===== src/rtl/led_scan_display_pkg.sv =====
// Shared types and constants for the LED scan display: segment/code types and the hex glyph table.
package led_pkg;

  typedef logic [7:0] seg_t;
  typedef logic [4:0] code_t;

  localparam seg_t  SEG_OFF    = 8'hFF;
  localparam code_t BLANK_CODE = 5'h1F;

  // Active-low {a,b,c,d,e,f,g,dp}, dp held off; index is the hex value.
  localparam seg_t GLYPHS [16] = '{
    8'b00000011, 8'b10011111, 8'b00100101, 8'b00001101,
    8'b10011001, 8'b01001001, 8'b01000001, 8'b00011111,
    8'b00000001, 8'b00001001, 8'b00010001, 8'b11000001,
    8'b01100011, 8'b10000101, 8'b01100001, 8'b01110001
  };

endpackage


===== src/rtl/led_scan_display_seg7_decode.sv =====
// Combinational 5-bit digit code to active-low segment decoder; codes 0x10-0x1F are blank.
module seg7_decode
  import led_pkg::*;
(
  input  code_t code,
  output seg_t  seg
);

  always_comb begin
    seg = SEG_OFF;
    if (!code[4]) seg = GLYPHS[code[3:0]];
  end

endmodule


===== src/rtl/led_scan_display.sv =====
// Time-multiplexed N-digit common-anode 7-segment driver with per-frame snapshot (tear-free).
// Optional digit blinking is compiled in when LED_SCAN_BLINK_EN is defined.
module led_scan_display
  import led_pkg::*;
#(
  parameter int DIGITS      = 8,
  parameter int SCAN_DIV    = 20000,
`ifdef LED_SCAN_BLINK_EN
  parameter int BLINK_SLOTS = 400,
`endif
  parameter int IDX_W       = $clog2(DIGITS)
) (
  input  logic                  clk,
  input  logic                  rst_n,
  input  logic                  en,
  input  logic [DIGITS*5-1:0]   data,
  input  logic [DIGITS-1:0]     dp,
`ifdef LED_SCAN_BLINK_EN
  input  logic [DIGITS-1:0]     blink_mask,
`endif
  output logic [DIGITS-1:0]     led_en,
  output logic [7:0]            led_cx,
  output logic                  frame_tick
);

  localparam int DIV_W = $clog2(SCAN_DIV);

  logic [DIV_W-1:0]      div_cnt;
  logic [IDX_W-1:0]      idx;
  logic [DIGITS*5-1:0]   shadow_data;
  logic [DIGITS-1:0]     shadow_dp;
  logic                  rearm;
  logic                  tc;
  logic                  last_digit;
  code_t                 cur_code;
  logic                  cur_dp;
  seg_t                  glyph;
  logic                  blink_dark;

  assign tc         = (div_cnt == DIV_W'(SCAN_DIV - 1));
  assign last_digit = (idx == IDX_W'(DIGITS - 1));
  assign cur_code   = shadow_data[int'(idx)*5 +: 5];
  assign cur_dp     = shadow_dp[idx];

  seg7_decode u_decode (
    .code (cur_code),
    .seg  (glyph)
  );

`ifdef LED_SCAN_BLINK_EN
  localparam int BLINK_W = $clog2(BLINK_SLOTS) + 1;

  logic [BLINK_W-1:0] blink_cnt;
  logic               blink_phase;

  always_ff @(posedge clk) begin
    if (!rst_n || !en) begin
      blink_cnt   <= '0;
      blink_phase <= 1'b0;
    end else if (frame_tick) begin
      if (blink_cnt == BLINK_W'(BLINK_SLOTS - 1)) begin
        blink_cnt   <= '0;
        blink_phase <= ~blink_phase;
      end else begin
        blink_cnt <= blink_cnt + BLINK_W'(1);
      end
    end
  end

  assign blink_dark = blink_phase & blink_mask[idx];
`else
  assign blink_dark = 1'b0;
`endif

  // rearm marks that the next enabled edge must take a fresh snapshot before anything is lit.
  always_ff @(posedge clk) begin
    if (!rst_n) begin
      div_cnt     <= '0;
      idx         <= '0;
      shadow_data <= {DIGITS{BLANK_CODE}};
      shadow_dp   <= '0;
      led_en      <= '1;
      led_cx      <= SEG_OFF;
      frame_tick  <= 1'b0;
      rearm       <= 1'b1;
    end else if (!en) begin
      div_cnt    <= '0;
      idx        <= '0;
      led_en     <= '1;
      led_cx     <= SEG_OFF;
      frame_tick <= 1'b0;
      rearm      <= 1'b1;
    end else if (rearm) begin
      shadow_data <= data;
      shadow_dp   <= dp;
      frame_tick  <= 1'b1;
      rearm       <= 1'b0;
      div_cnt     <= '0;
      idx         <= '0;
      led_en      <= '1;
      led_cx      <= SEG_OFF;
    end else begin
      led_en     <= ~(DIGITS'(1) << idx);
      led_cx     <= (cur_code[4] || blink_dark) ? SEG_OFF : {glyph[7:1], glyph[0] & ~cur_dp};
      frame_tick <= 1'b0;
      if (tc) begin
        div_cnt <= '0;
        if (last_digit) begin
          idx         <= '0;
          shadow_data <= data;
          shadow_dp   <= dp;
          frame_tick  <= 1'b1;
        end else begin
          idx <= idx + IDX_W'(1);
        end
      end else begin
        div_cnt <= div_cnt + DIV_W'(1);
      end
    end
  end

endmodule


===== config.mk =====
export PLATFORM = asap7
export DESIGN_NAME = led_scan_display
export DESIGN_NICKNAME = d
export VERILOG_FILES = /design/src/rtl/led_scan_display_pkg.sv /design/src/rtl/led_scan_display_seg7_decode.sv /design/src/rtl/led_scan_display.sv
export SDC_FILE = /design/constraint.sdc
export NUM_CORES = 1
export LEC_CHECK = 0
export BUFFER_PORTS_ARGS = -buffer_cell BUFx2_ASAP7_75t_R
export CAP_MARGIN = 30
export CELL_PAD_IN_SITES_DETAIL_PLACEMENT = 1
export CELL_PAD_IN_SITES_GLOBAL_PLACEMENT = 1
export CORE_ASPECT_RATIO = 0.5
export CORE_MARGIN = 1
export CORE_UTILIZATION = 49
export CORNER = BC
export CTS_CLUSTER_SIZE = 8
export DETAILED_ROUTE_END_ITERATION = 16
export GPL_ROUTABILITY_DRIVEN = 0
export PLACE_DENSITY_LB_ADDON = 0.1
export SLEW_MARGIN = 5
export SYNTH_ARGS = -nofsm -noshare
export SYNTH_HDL_FRONTEND = slang
export SYNTH_SLANG_ARGS = --single-unit

===== constraint.sdc =====
# times in ps, capacitances in fF
create_clock -name clk -period 700 [get_ports clk]
set_input_delay 35 -clock clk [delete_from_list [all_inputs] [get_ports clk]]
set_output_delay 35 -clock clk [all_outputs]
set_load 1 [all_outputs]

Word level (Yosys, flattened, before mapping). Memories as Yosys holds them, arrays and structs flattened. Index checks and enable logic that the tools add are counted.

Memories: 1. Memory bits (read-only): 128. Output and inout port bits: 17. Bits in latches: 0. Bits in registers: 84. Logic and storage cells: 48. RAM bits: 0.

Memory list: (no name shown) (depth 16, width 8, rd ports 1, clocked after memory_dff 0, wr ports 0, line led_scan_display_seg7_decode.sv:11) `if (!code[4]) seg = GLYPHS[code[3:0]];`.

Reductions and logical operators: 7. Multipliers: 1. Muxes and demuxes: 16. Bitwise logic cells: 6. Eq/ne operators: 2. $add $sub $neg: 2. Magnitude comparators: 2. Div/mod/pow operators: 0. Shifts and indexed selects: 2.

Operators with widths (number): $mux W40 (3); $mux W8 (5); $shiftx A40 B7 Y5 (1); $add A15 B1 Y15 const B (1); $eq A15 B15 Y1 const B (1); $not A8 Y8 (1); $reduce_or A4 Y1 (2); $shl A1 B3 Y8 const A (1); $mul A3 B3 Y6 const B (1); $mux W1 (6); $ge A5 B5 Y1 const B (1); $not A4 Y5 (1); $lt A3 B4 Y1 const B (1); $reduce_bool A2 Y1 (2); $add A3 B1 Y3 const B (1); $bmux W1 S3 (1); $eq A3 B3 Y1 const B (1); $mux W3 (1); $not A1 Y1 (3); $reduce_and A3 Y1 (1); $reduce_or A3 Y1 (1); $reduce_and A2 Y1 (1); $and A1 B1 Y1 (1).

Depth between registers and ports, before layout. Gate-level depths: netlist of run 1.

Depth after elaboration: 8. Mapped depth: 10. Depth with buffers taken out: 7.

Hierarchy. Synthesis of run 1 repeated with hierarchy kept, for this count alone.

Cell total of the unflattened synthesis: 457. Area total of the unflattened synthesis: 58.407 um2.

By module, submodules not included: led_scan_display (instances 1, area each 54.456 um2, cells an instance 416); seg7_decode (instances 1, area each 3.951 um2, cells an instance 41).

Worst setup path before layout of run 1. Ideal clock, no wire load.

Path type: flip-flop to flip-flop. Start point: register div_cnt[0]. End point: register div_cnt[14]. Stages on the path, launching flop included: 8. Arrival: 237.8 ps. Data required time: 685.1 ps. Setup slack: 447.3 ps. Cells stage by stage: DFFHQNx1 > OR5x2 > OR2x6 > OR4x2 > OR4x2 > OR3x2 > XNOR2x1 > AND2x4.

Word-level cells in the longest chain between the ends: 2. Elaborated cells on any way between the ends: 3.

Ends and longest elaborated chain: start, declared (line led_scan_display.sv:28) `logic [DIV_W-1:0] div_cnt;`; start signal, assigned (line led_scan_display.sv:117) `div_cnt <= div_cnt + DIV_W'(1);`; branches (longest 2 deep; another with $add A15 B1 Y15).

Parallel ways; which one is timed is not known. A chain may end at the register's enable or synchronous reset.

Final worst setup path of run 1.
Start point: register div_cnt[1]. End point: register shadow_data[36].

Word-level cells in the longest chain between the ends: 3.

Ends and longest elaborated chain: $eq A15 B15 Y1 (line led_scan_display.sv:40) `assign tc = (div_cnt == DIV_W'(SCAN_DIV - 1));`; $reduce_bool A2 Y1 (no source line); $reduce_and A3 Y1 (no source line); end signal, assigned (line led_scan_display.sv:80) `shadow_data <= {DIGITS{BLANK_CODE}};`; end signal, assigned (line led_scan_display.sv:94) `shadow_data <= data;`; end signal, assigned (line led_scan_display.sv:110) `shadow_data <= data;`; end, declared (line led_scan_display.sv:30) `logic [DIGITS*5-1:0] shadow_data;`.

Every way passes these cells.

==> results_dict.tcl, run 1 <==
set metrics [dict create \
    status "finished, final reports clean" \
    r2r_cells 10 \
    synth_top_area_cell "DFFHQNx1" \
    clockBufferDepth 2 \
    cts_resized 0 \
    holdPathEnd "shadow_dp[3]" \
    portBuffers 67 \
    grt_use_total 0.0840 \
    cp.depth 10 \
    max_slew_margin 0.642 \
    setup_tns_ps 0 \
    wire_per_inst_um 1.86 \
    skew_ps 4.15 \
    worst_slew_pin_slew_ps 115 \
    clk_latency_ps 50 \
    path_class "reg2reg" \
    worst_slack_ps 354 \
    hold_viol 0 \
    drc 0 \
    startpoint_type "flip-flop" \
    antenna_cells 0 \
    grt_pass1_wl_um 1860 \
    reg2reg_slack_ps 354 \
    leakage_nw 44.7 \
    p_total_mw 0.369 \
    drt_iter0_markers 85 \
    nFillCells 870 \
    drv_slew 0 \
    synth.top_cell.area_share 0.416 \
    die_x_um 17.5 \
    clkTransAtPathRegs_ps 20 \
    ys_seq_elements 84 \
    area_delta_synth_final_pct 17.4 \
    synthCells 457 \
    path_common_cell "BUFx16f" \
    min_from "dp[3]" \
    htreeDepth 3 \
    end_kind "flip-flop" \
    ys_warn_count 1 \
    period_needed_ps 346 \
    drive_gt1_frac 0.432 \
    fin_crit_sh 0.495 \
    postSynthAreaPerCell_sq_um 0.129 \
    fp.coreArea_sq_um 117 \
    crit_arrival_ps 383 \
    rsz0062_at_grt "false" \
    cts_setup_buffers 0 \
    dp_worst_setup_slack_ps 300 \
    drv_cap 0 \
    fin_util 0.592 \
    start_util 0.505 \
    root_buffer "BUFx4" \
    dieArea_sq_um 171 \
    rows 28 \
    critPathTopFamily "simple AND/OR/NAND/NOR gates" \
    grt_overflow 0 \
    cpMaxStageDelayCell "DFFHQNx1" \
    min_path_type "in2reg" \
    yosys-top-cells-area "DFFHQNx1 (42%), AND2x2 (9.8%), OAI21x1 (8.7%), NOR2x1 (7.4%), NAND2x1 (3.7%)" \
    final-setup-viol-count 0 \
    p_per_area_nw_per_um2 5330 \
    final_cell_area_sq_um 69.2 \
    clock.fmax_mhz 2890 \
    hpwlAfterDp_um 790 \
    dpl_cell_area_sq_um 63.4 \
    antenna_left 0 \
    ios 68 \
    synth.distinct_cells 35 \
    via_per_inst 6.67 \
    worstHoldPathCells 2 \
    dr.pass1.iters 3 \
    crit_chain "OR5x2 -> INVx1 -> AND4x1 -> AO21x1 -> NAND2x2 -> BUFx16f -> BUFx16f -> BUFx3 -> AND2x2 -> OAI21x1" \
    syn_area_sq_um 58.9 \
    crit-reg2reg-capture "shadow_data[36]" \
    cts_tree "built" \
    ys_seq_area_frac 0.416 \
    cts_num_sinks 84 \
    timing.rr.start "div_cnt[1]" \
    cp.required_ps 737 \
    ir_worst_vdd_uv 1600 \
    vias 4083 \
    postRouteWirelength_um 1140 \
    die_h_um 9.75 \
    worstPathBufferInverterCount 4 \
    nets 602 \
    max_stage_delay_ps 48 \
    syn-num-nets 508 \
    cts_made_buffers 9 \
    grt_pass1_vias 3925 \
    crit_path_max_fanout 36 \
    grt_max_degree 69 \
]
flip-flops by register name (all words and copies together) (netlist names):
register and cells:
shadow_data 40, div_cnt 15, led_cx 8, led_en 8, shadow_dp 8, idx 3
frame_tick 1, rearm 1
per-layer routing:
layer	share of wire	wire, um	global-route usage	up-vias
M7	0	0	0	-
M6	0	0	0	0
M5	0.032	37	0.0259	0
M4	0.065	74	0.0327	44
M3	0.44	499	0.146	162
M2	0.46	529	0.209	2188
M1	-	-	-	1689
worst max path at each step:
| stage | slack [ps] | to | from |
|---|---|---|---|
| 6_report | 354 | shadow_data[36] | div_cnt[1] |
| 5_1_grt | 347 | shadow_data[35] | div_cnt[0] |
| 4_1_cts | 297 | shadow_data[35] | idx[1] |
| 3_5_place_dp | 300 | shadow_data[36] | idx[1] |
| 3_3_place_gp | 302 | shadow_data[31] | idx[1] |
| 2_1_floorplan | 447 | div_cnt[14] | div_cnt[0] |
area by class of cell:
cell class / instances / area (sq um) / area share
multi-input cells: 305 / 30.5 / 0.441
flip-flops and latches: 84 / 24.5 / 0.354
repair buffers: 113 / 8.95 / 0.129
inverters: 38 / 1.68 / 0.0242
well taps: 56 / 1.63 / 0.0236
clock buffers: 12 / 1.55 / 0.0223
clock inverters: 4 / 0.350 / 0.00506
through the flow:
step	cells	hold WS, ps
finish	612	4.60
global route	612	2.02
CTS	609	3.52
detailed placement	552	45.7
global placement	552	45.6
floorplan	457	31.4
cell families (layout without fill, tap and decap cells):
family	after synthesis	count (layout)	synth area share
simple gates	203	203	0.313
fa+ha+maj	1	1	0.00223
xor+xnor	8	8	0.0220
flops	84	84	0.416
compound gates	93	93	0.180
buf+inv	68	167	0.0673
what timing repair did:
item | 4_1_cts | 5_1_grt
endpoints found under the hold margin | 41 | 0
hold buffers | 41 | 0
setup endpoints to repair | 0 | 0
report_power, final:
group,total (mW),switching [mW],internal (mW)
sequential,0.191,0.00416,0.187
clock,0.126,0.0671,0.0587
combinational,0.0518,0.0241,0.0277
total,0.369,0.0953,0.274
worst register-to-register path, stage by stage (launching register included):
cell and delay, ps:
DFFHQNx1 48, OR5x2 46, INVx1 9, AND4x1 36, AO21x1 27, NAND2x2 20, BUFx16f 24, BUFx16f 41
BUFx3 44, AND2x2 32, OAI21x1 8
synth_stat cells:
cell      count
AO32x1        1
OAI21x1      44
OA211x2      17
OR3x4         2
OR2x2         5
NOR3x1        1
XOR2x2        3
AO21x1       17
AND2x2       66
AOI211x1      2
NOR2x1       50
INVx1        37
OR5x2         1
AND3x1       23
OR2x4         1
OR4x1         5
AND4x1        6
BUFx3         7
AO22x1        2
OR3x1        12
AND2x4        1
AO221x1       5
INVx2         1
XNOR2x1       1
MAJx2         1
OR3x2         1
DFFHQNx1     84
OA21x2        4
NAND3x1       1
OR2x6         1
OR4x2         2
XNOR2x2       4
AOI21x1       1
NAND2x1      25
BUFx2        23
cells in the final DEF, fill, tap and decap left out, drive strengths merged, types with 6 or more instances in the layout:
| cell type | count |
|---|---|
| BUF | 125 |
| DFFHQN | 84 |
| AND2 | 67 |
| NOR2 | 50 |
| OAI21 | 44 |
| INV | 42 |
| NAND2 | 25 |
| AND3 | 23 |
| OA211 | 17 |
| AO21 | 17 |
| OR3 | 15 |
| OR2 | 7 |
| OR4 | 7 |
| AND4 | 6 |
(Power assumes the default switching activity.)
==> run 2: changes to the inputs <==
- CORE_UTILIZATION: 49 -> 41
- clock period: 700 -> 305 ps (I/O delays scaled with it)
==> run 2 against run 1 <==
Compared with the run above:
- hold slack worse by 2.7 ps
- largest power group unchanged
- cell area is 6.9% higher
- sequential power is 130% higher
- highest routed layer unchanged
- critical path type unchanged
==> results_dict.tcl, run 2 (synthesized netlist as in run 1, its figures left out) <==
set metrics [dict create \
    cts_tree "built" \
    wire_per_inst_um 1.79 \
    rsz0062_at_grt "false" \
    hold_viol 0 \
    nFillCells 1062 \
    dp_worst_setup_slack_ps 41.0 \
    p_per_area_nw_per_um2 10900 \
    ios 68 \
    antenna_left 0 \
    rows 31 \
    grt_max_degree 37 \
    status "finished, final reports clean" \
    cp.required_ps 342 \
    grt_overflow 0 \
    dp_cells 571 \
    timing.hold.ws_ps 1.91 \
    reg.largest.list "shadow_data x40, div_cnt x15" \
    crit_path_max_fanout 18 \
    cts_num_sinks 84 \
    drt_iter0_markers 64 \
    grt_pass1_vias 4372 \
    clk_latency_ps 49 \
    final_common_cell "BUFx2" \
    vias 4267 \
    die_x_um 19.0 \
    largest-register "shadow_data" \
    start_util 0.416 \
    fin_crit_sh 0.869 \
    min_path_type "in2reg" \
    nets 676 \
    startpoint_type "flip-flop" \
    dieArea_sq_um 199 \
    path_class "reg2reg" \
    final_cell_area_sq_um 73.9 \
    clockBufferDepth 2 \
    skew_ps 3.23 \
    drive_gt1_frac 0.498 \
    portBuffers 67 \
    fin_cells 691 \
    final-setup-viol-count 0 \
    max_slew_margin 0.545 \
    dr.pass1.iters 4 \
    leakage_nw 47.6 \
    worst_slack_ps 39.8 \
    cts_resized 0 \
    period_needed_ps 265 \
    setup_tns_ps 0 \
    grt_use_total 0.0797 \
    drc 0 \
    antenna_cells 0 \
    drv_cap 0 \
    die_h_um 10.5 \
    postRouteWirelength_um 1240 \
    dpl_cell_area_sq_um 64.9 \
    area_delta_synth_final_pct 25.4 \
    largest_register_ffs 40 \
    clkTransAtPathRegs_ps 21 \
    clock.fmax_mhz 3770 \
    hpwlAfterDp_um 849 \
    htreeDepth 3 \
    ir_worst_vdd_uv 2660 \
    via_per_inst 6.18 \
    grt_pass1_wl_um 2030 \
    most-common-layout-cells "BUFx2 (174), DFFHQNx1 (84), AND2x2 (66), NOR2x1 (50), OAI21x1 (44)" \
    end_kind "flip-flop" \
    fp.coreArea_sq_um 141 \
    drv_slew 0 \
    root_buffer "BUFx4" \
    cts_made_buffers 9 \
    crit_arrival_ps 302 \
    worst_slew_pin_slew_ps 146 \
]
run 2: worst max-delay path, stage by stage, from the launching register on:
cell	delay, ps
DFFHQNx1	50
OR5x2	45
INVx1	9
AND4x1	24
AO21x1	23
NAND2x2	27
BUFx3	37
AND2x2	23
OAI21x1	8
run 2: what timing repair did:
item | in CTS | in global routing
setup buffers | 0 | 0
endpoints found under the setup margin | 0 | 0
hold buffers | 104 | 1
endpoints found under the hold margin | 50 | 1
run 2: worst paths after layout:
| check | startpoint | endpoint | slack, ps | depth (start not counted) |
|---|---|---|---|---|
| worst max-delay path | div_cnt[0] | shadow_data[1] | 40 | 8 |
| worst min-delay path | data[25] | shadow_data[25] | 2 | 5 |
| worst max register to register | div_cnt[0] | shadow_data[1] | 40 | 8 |
| worst min register to register | div_cnt[4] | div_cnt[4] | 46 | 2 |
run 2: area by class of cell:
| type | instances | area [sq um] | share of cell area |
|---|---|---|---|
| Multi-Input combinational cell | 305 | 30.5 | 0.413 |
| Sequential cell | 84 | 24.5 | 0.331 |
| Timing Repair Buffer | 187 | 14.0 | 0.190 |
| Tap cell | 62 | 1.81 | 0.0245 |
| Inverter | 38 | 1.68 | 0.0227 |
| Clock buffer | 11 | 1.06 | 0.0144 |
| Clock inverter | 4 | 0.321 | 0.00434 |
run 2: power by group:
part / switching, mW / total, mW / internal, mW
sequential: 0.00962 / 0.439 / 0.430
clock: 0.147 / 0.234 / 0.0869
combinational: 0.0598 / 0.136 / 0.0760
run 2: per-layer routing:
layer | up-vias | wire length (um) | track usage
M4 | 43 | 64 | 0.0291
M5 | 0 | 39 | 0.0221
M6 | 0 | 0 | 0
M7 | - | 0 | 0
M3 | 131 | 534 | 0.144
M1 | 1835 | - | -
M2 | 2258 | 602 | 0.194
run 2: stage by stage:
step	utilization	power (mW)
2_1_floorplan	-	0.537
3_3_place_gp	0.459	0.561
3_5_place_dp	0.459	0.562
4_1_cts	0.522	0.812
5_1_grt	0.522	0.831
6_report	0.522	0.809
==> run 3: changes to the inputs <==
- ABC_AREA: default -> 1
==> run 3 against run 2 <==
Compared with the run above:
- synthesized cell count rose by 19%
- critical endpoint is now shadow_data[32]
- register-to-register slack better by 4 ps
- first-iteration DRC count is 7.8% lower
- highest routed layer unchanged
- sequential power grew 2%
- maximum frequency is 1.6% higher
- largest power group unchanged
- critical path type unchanged
==> results_dict.tcl, run 3 <==
set metrics [dict create \
    rsz0062_at_grt "false" \
    clkTransAtPathRegs_ps 23 \
    start_util 0.418 \
    worst_slew_pin_slew_ps 136 \
    drt_iter0_markers 59 \
    drive_gt1_frac 0.408 \
    path_class "reg2reg" \
    skew_ps 3.99 \
    regArea_sq_um 24.5 \
    timing.rr.start "div_cnt[0]" \
    synth_top_area_cell "DFFHQNx1" \
    rows 33 \
    htreeDepth 3 \
    holdPathEnd "shadow_data[9]" \
    crit_arrival_ps 298 \
    antenna_left 0 \
    postCtsHoldBufs 131 \
    grt_overflow 0 \
    vias 4887 \
    reg2reg_slack_ps 44 \
    synth_commonest_cells "INVx1 (117), DFFHQNx1 (84), NAND2x1 (62)" \
    drv_slew 0 \
    end_kind "flip-flop" \
    period_needed_ps 261 \
    cts_setup_buffers 0 \
    crit_start "div_cnt[0]" \
    synth-simple-area-share 0.269 \
    hpwlAfterDp_um 914 \
    synth_xor_area_frac 0 \
    via_per_inst 6.04 \
    clk_latency_ps 51 \
    async_flop_share 0 \
    startpoint_type "flip-flop" \
    cp.required_ps 342 \
    area_delta_synth_final_pct 25.0 \
    die_x_um 20.1 \
    clock.fmax_mhz 3830 \
    dr.pass1.iters 3 \
    p_per_area_nw_per_um2 12100 \
    worstHoldPathCells 5 \
    cts_resized 0 \
    r2r_cells 9 \
    syn-num-nets 594 \
    grt_pass1_vias 5135 \
    max_slew_margin 0.574 \
    leakage_nw 52.7 \
    cts_num_sinks 84 \
    final-setup-viol-count 0 \
    clockBufferDepth 2 \
    multi_input_area_sq_um 34.4 \
    min_from "data[9]" \
    nets 789 \
    fp.coreArea_sq_um 161 \
    wl_m2_um 576 \
    synth_most_common_cell "INVx1" \
    synth_comb_area_leader "simple AND/OR/NAND/NOR gates" \
    drv_cap 0 \
    antenna_cells 0 \
    final_common_cell "BUFx2" \
    wl_m3_um 631 \
    die_h_um 11.1 \
    largest_register_ffs 40 \
    cts_tree "built" \
    largest-register "shadow_data" \
    most-common-layout-cells "BUFx2 (198), INVx1 (117), DFFHQNx1 (84), NAND2x1 (62), AOI21x1 (52)" \
    ir_worst_vdd_uv 3230 \
    synth_flop_cell "DFFHQNx1" \
    ys_warn_count 1 \
    crit-reg2reg-capture "shadow_data[32]" \
    dieArea_sq_um 223 \
    fin_crit_sh 0.856 \
    hold_viol 0 \
    grt_max_degree 41 \
    timing.hold.ws_ps 1.01 \
    cts_made_buffers 9 \
    synthCells 543 \
    yosys-top-cells-area "DFFHQNx1 (36%), AOI21x1 (9.0%), NAND2x1 (8.1%), INVx1 (7.6%), NAND2x2 (5.8%)" \
    status "finished, final reports clean" \
    nFillCells 1207 \
    reg.largest.list "shadow_data x40, div_cnt x15" \
    wire_per_inst_um 1.62 \
    crit_path_max_fanout 28 \
    min_path_type "in2reg" \
    grt_use_total 0.0777 \
    synth.distinct_cells 28 \
    ys_seq_elements 84 \
    portBuffers 67 \
    synth.top_cell.area_share 0.364 \
    drc 0 \
    setup_tns_ps 0 \
    grt_pass1_wl_um 2250 \
    synth_compound_area_frac 0.242 \
    ios 68 \
    postSynthAreaPerCell_sq_um 0.124 \
    root_buffer "BUFx4" \
    route.m4.wl_um 59 \
    syn_area_sq_um 67.4 \
    ys_seq_area_frac 0.364 \
    synth_fa_ha_area_frac 0 \
    postRouteWirelength_um 1310 \
]
-- run 3: cell types whose count changed after synthesis, sizes merged, moves of 10 or more --
cell,before,now
AO21,17,6
INV,38,122
AOI21,1,52
OR3,15,0
OA211,17,0
AND2,67,33
OAI22,0,27
NAND2,25,89
NOR2,50,39
AND3,23,13
OAI21,44,26
-- run 3: logic make-up after synthesis --
logic type,Yosys count
AO/OA/AOI/OAI,133
AND/OR/NAND/NOR,181
flip-flops,84
buffers and inverters,145
-- run 3: how the worst max path moves through the flow --
stage | slack (ps) | cells after the start | endpoint
global placement | 56 | 9 | led_cx[2]
CTS | 46 | 9 | shadow_data[15]
detailed placement | 51 | 9 | led_cx[6]
global route | 34 | 9 | shadow_data[15]
finish | 44 | 9 | shadow_data[32]
floorplan | 85 | 12 | shadow_data[1]
-- run 3: layer usage --
layer	vias up	global-route usage	part of all wire
M1	2073	-	-
M2	2635	0.172	0.44
M3	126	0.157	0.48
M4	53	0.0275	0.045
M5	0	0.0211	0.036
M6	0	0	0
M7	-	0	0
-- run 3: worst max-delay path: stages, from the launching register on --
cell	delay, ps
DFFHQNx1	50
NOR2x2	16
NAND2x2	16
NOR2x2	15
NAND2x1	14
NOR2x1	9
AOI21x1	15
BUFx3	26
NOR2x2	48
OAI22x1	23
-- run 3: metrics by stage --
stage	setup slack (ps)	instances	power [mW]	cell area (sq um)	utilization
floorplan	84.7	543	0.591	67.4	-
global placement	56.0	662	0.613	72.0	0.446
detailed placement	51.1	662	0.614	72.0	0.446
CTS	46.2	809	1.02	84.2	0.522
global route	33.9	809	1.04	84.2	0.522
finish	43.9	809	1.02	84.2	0.522
-- run 3: power breakdown --
group | leakage [nW] | total, mW | switching (mW) | internal, mW
combinational | 38.2 | 0.187 | 0.100 | 0.0871
clock | 2.40 | 0.382 | 0.165 | 0.217
sequential | 12.0 | 0.447 | 0.0104 | 0.436
total | 52.7 | 1.02 | 0.275 | 0.741
-- run 3: area by class of cell --
type | instances | area share
sequential | 84 | 0.291
multi-input combinational | 314 | 0.408
clock buffer | 13 | 0.0279
tap | 66 | 0.0229
timing repair buffer | 207 | 0.181
clock inverter | 3 | 0.00381
inverter | 122 | 0.0651
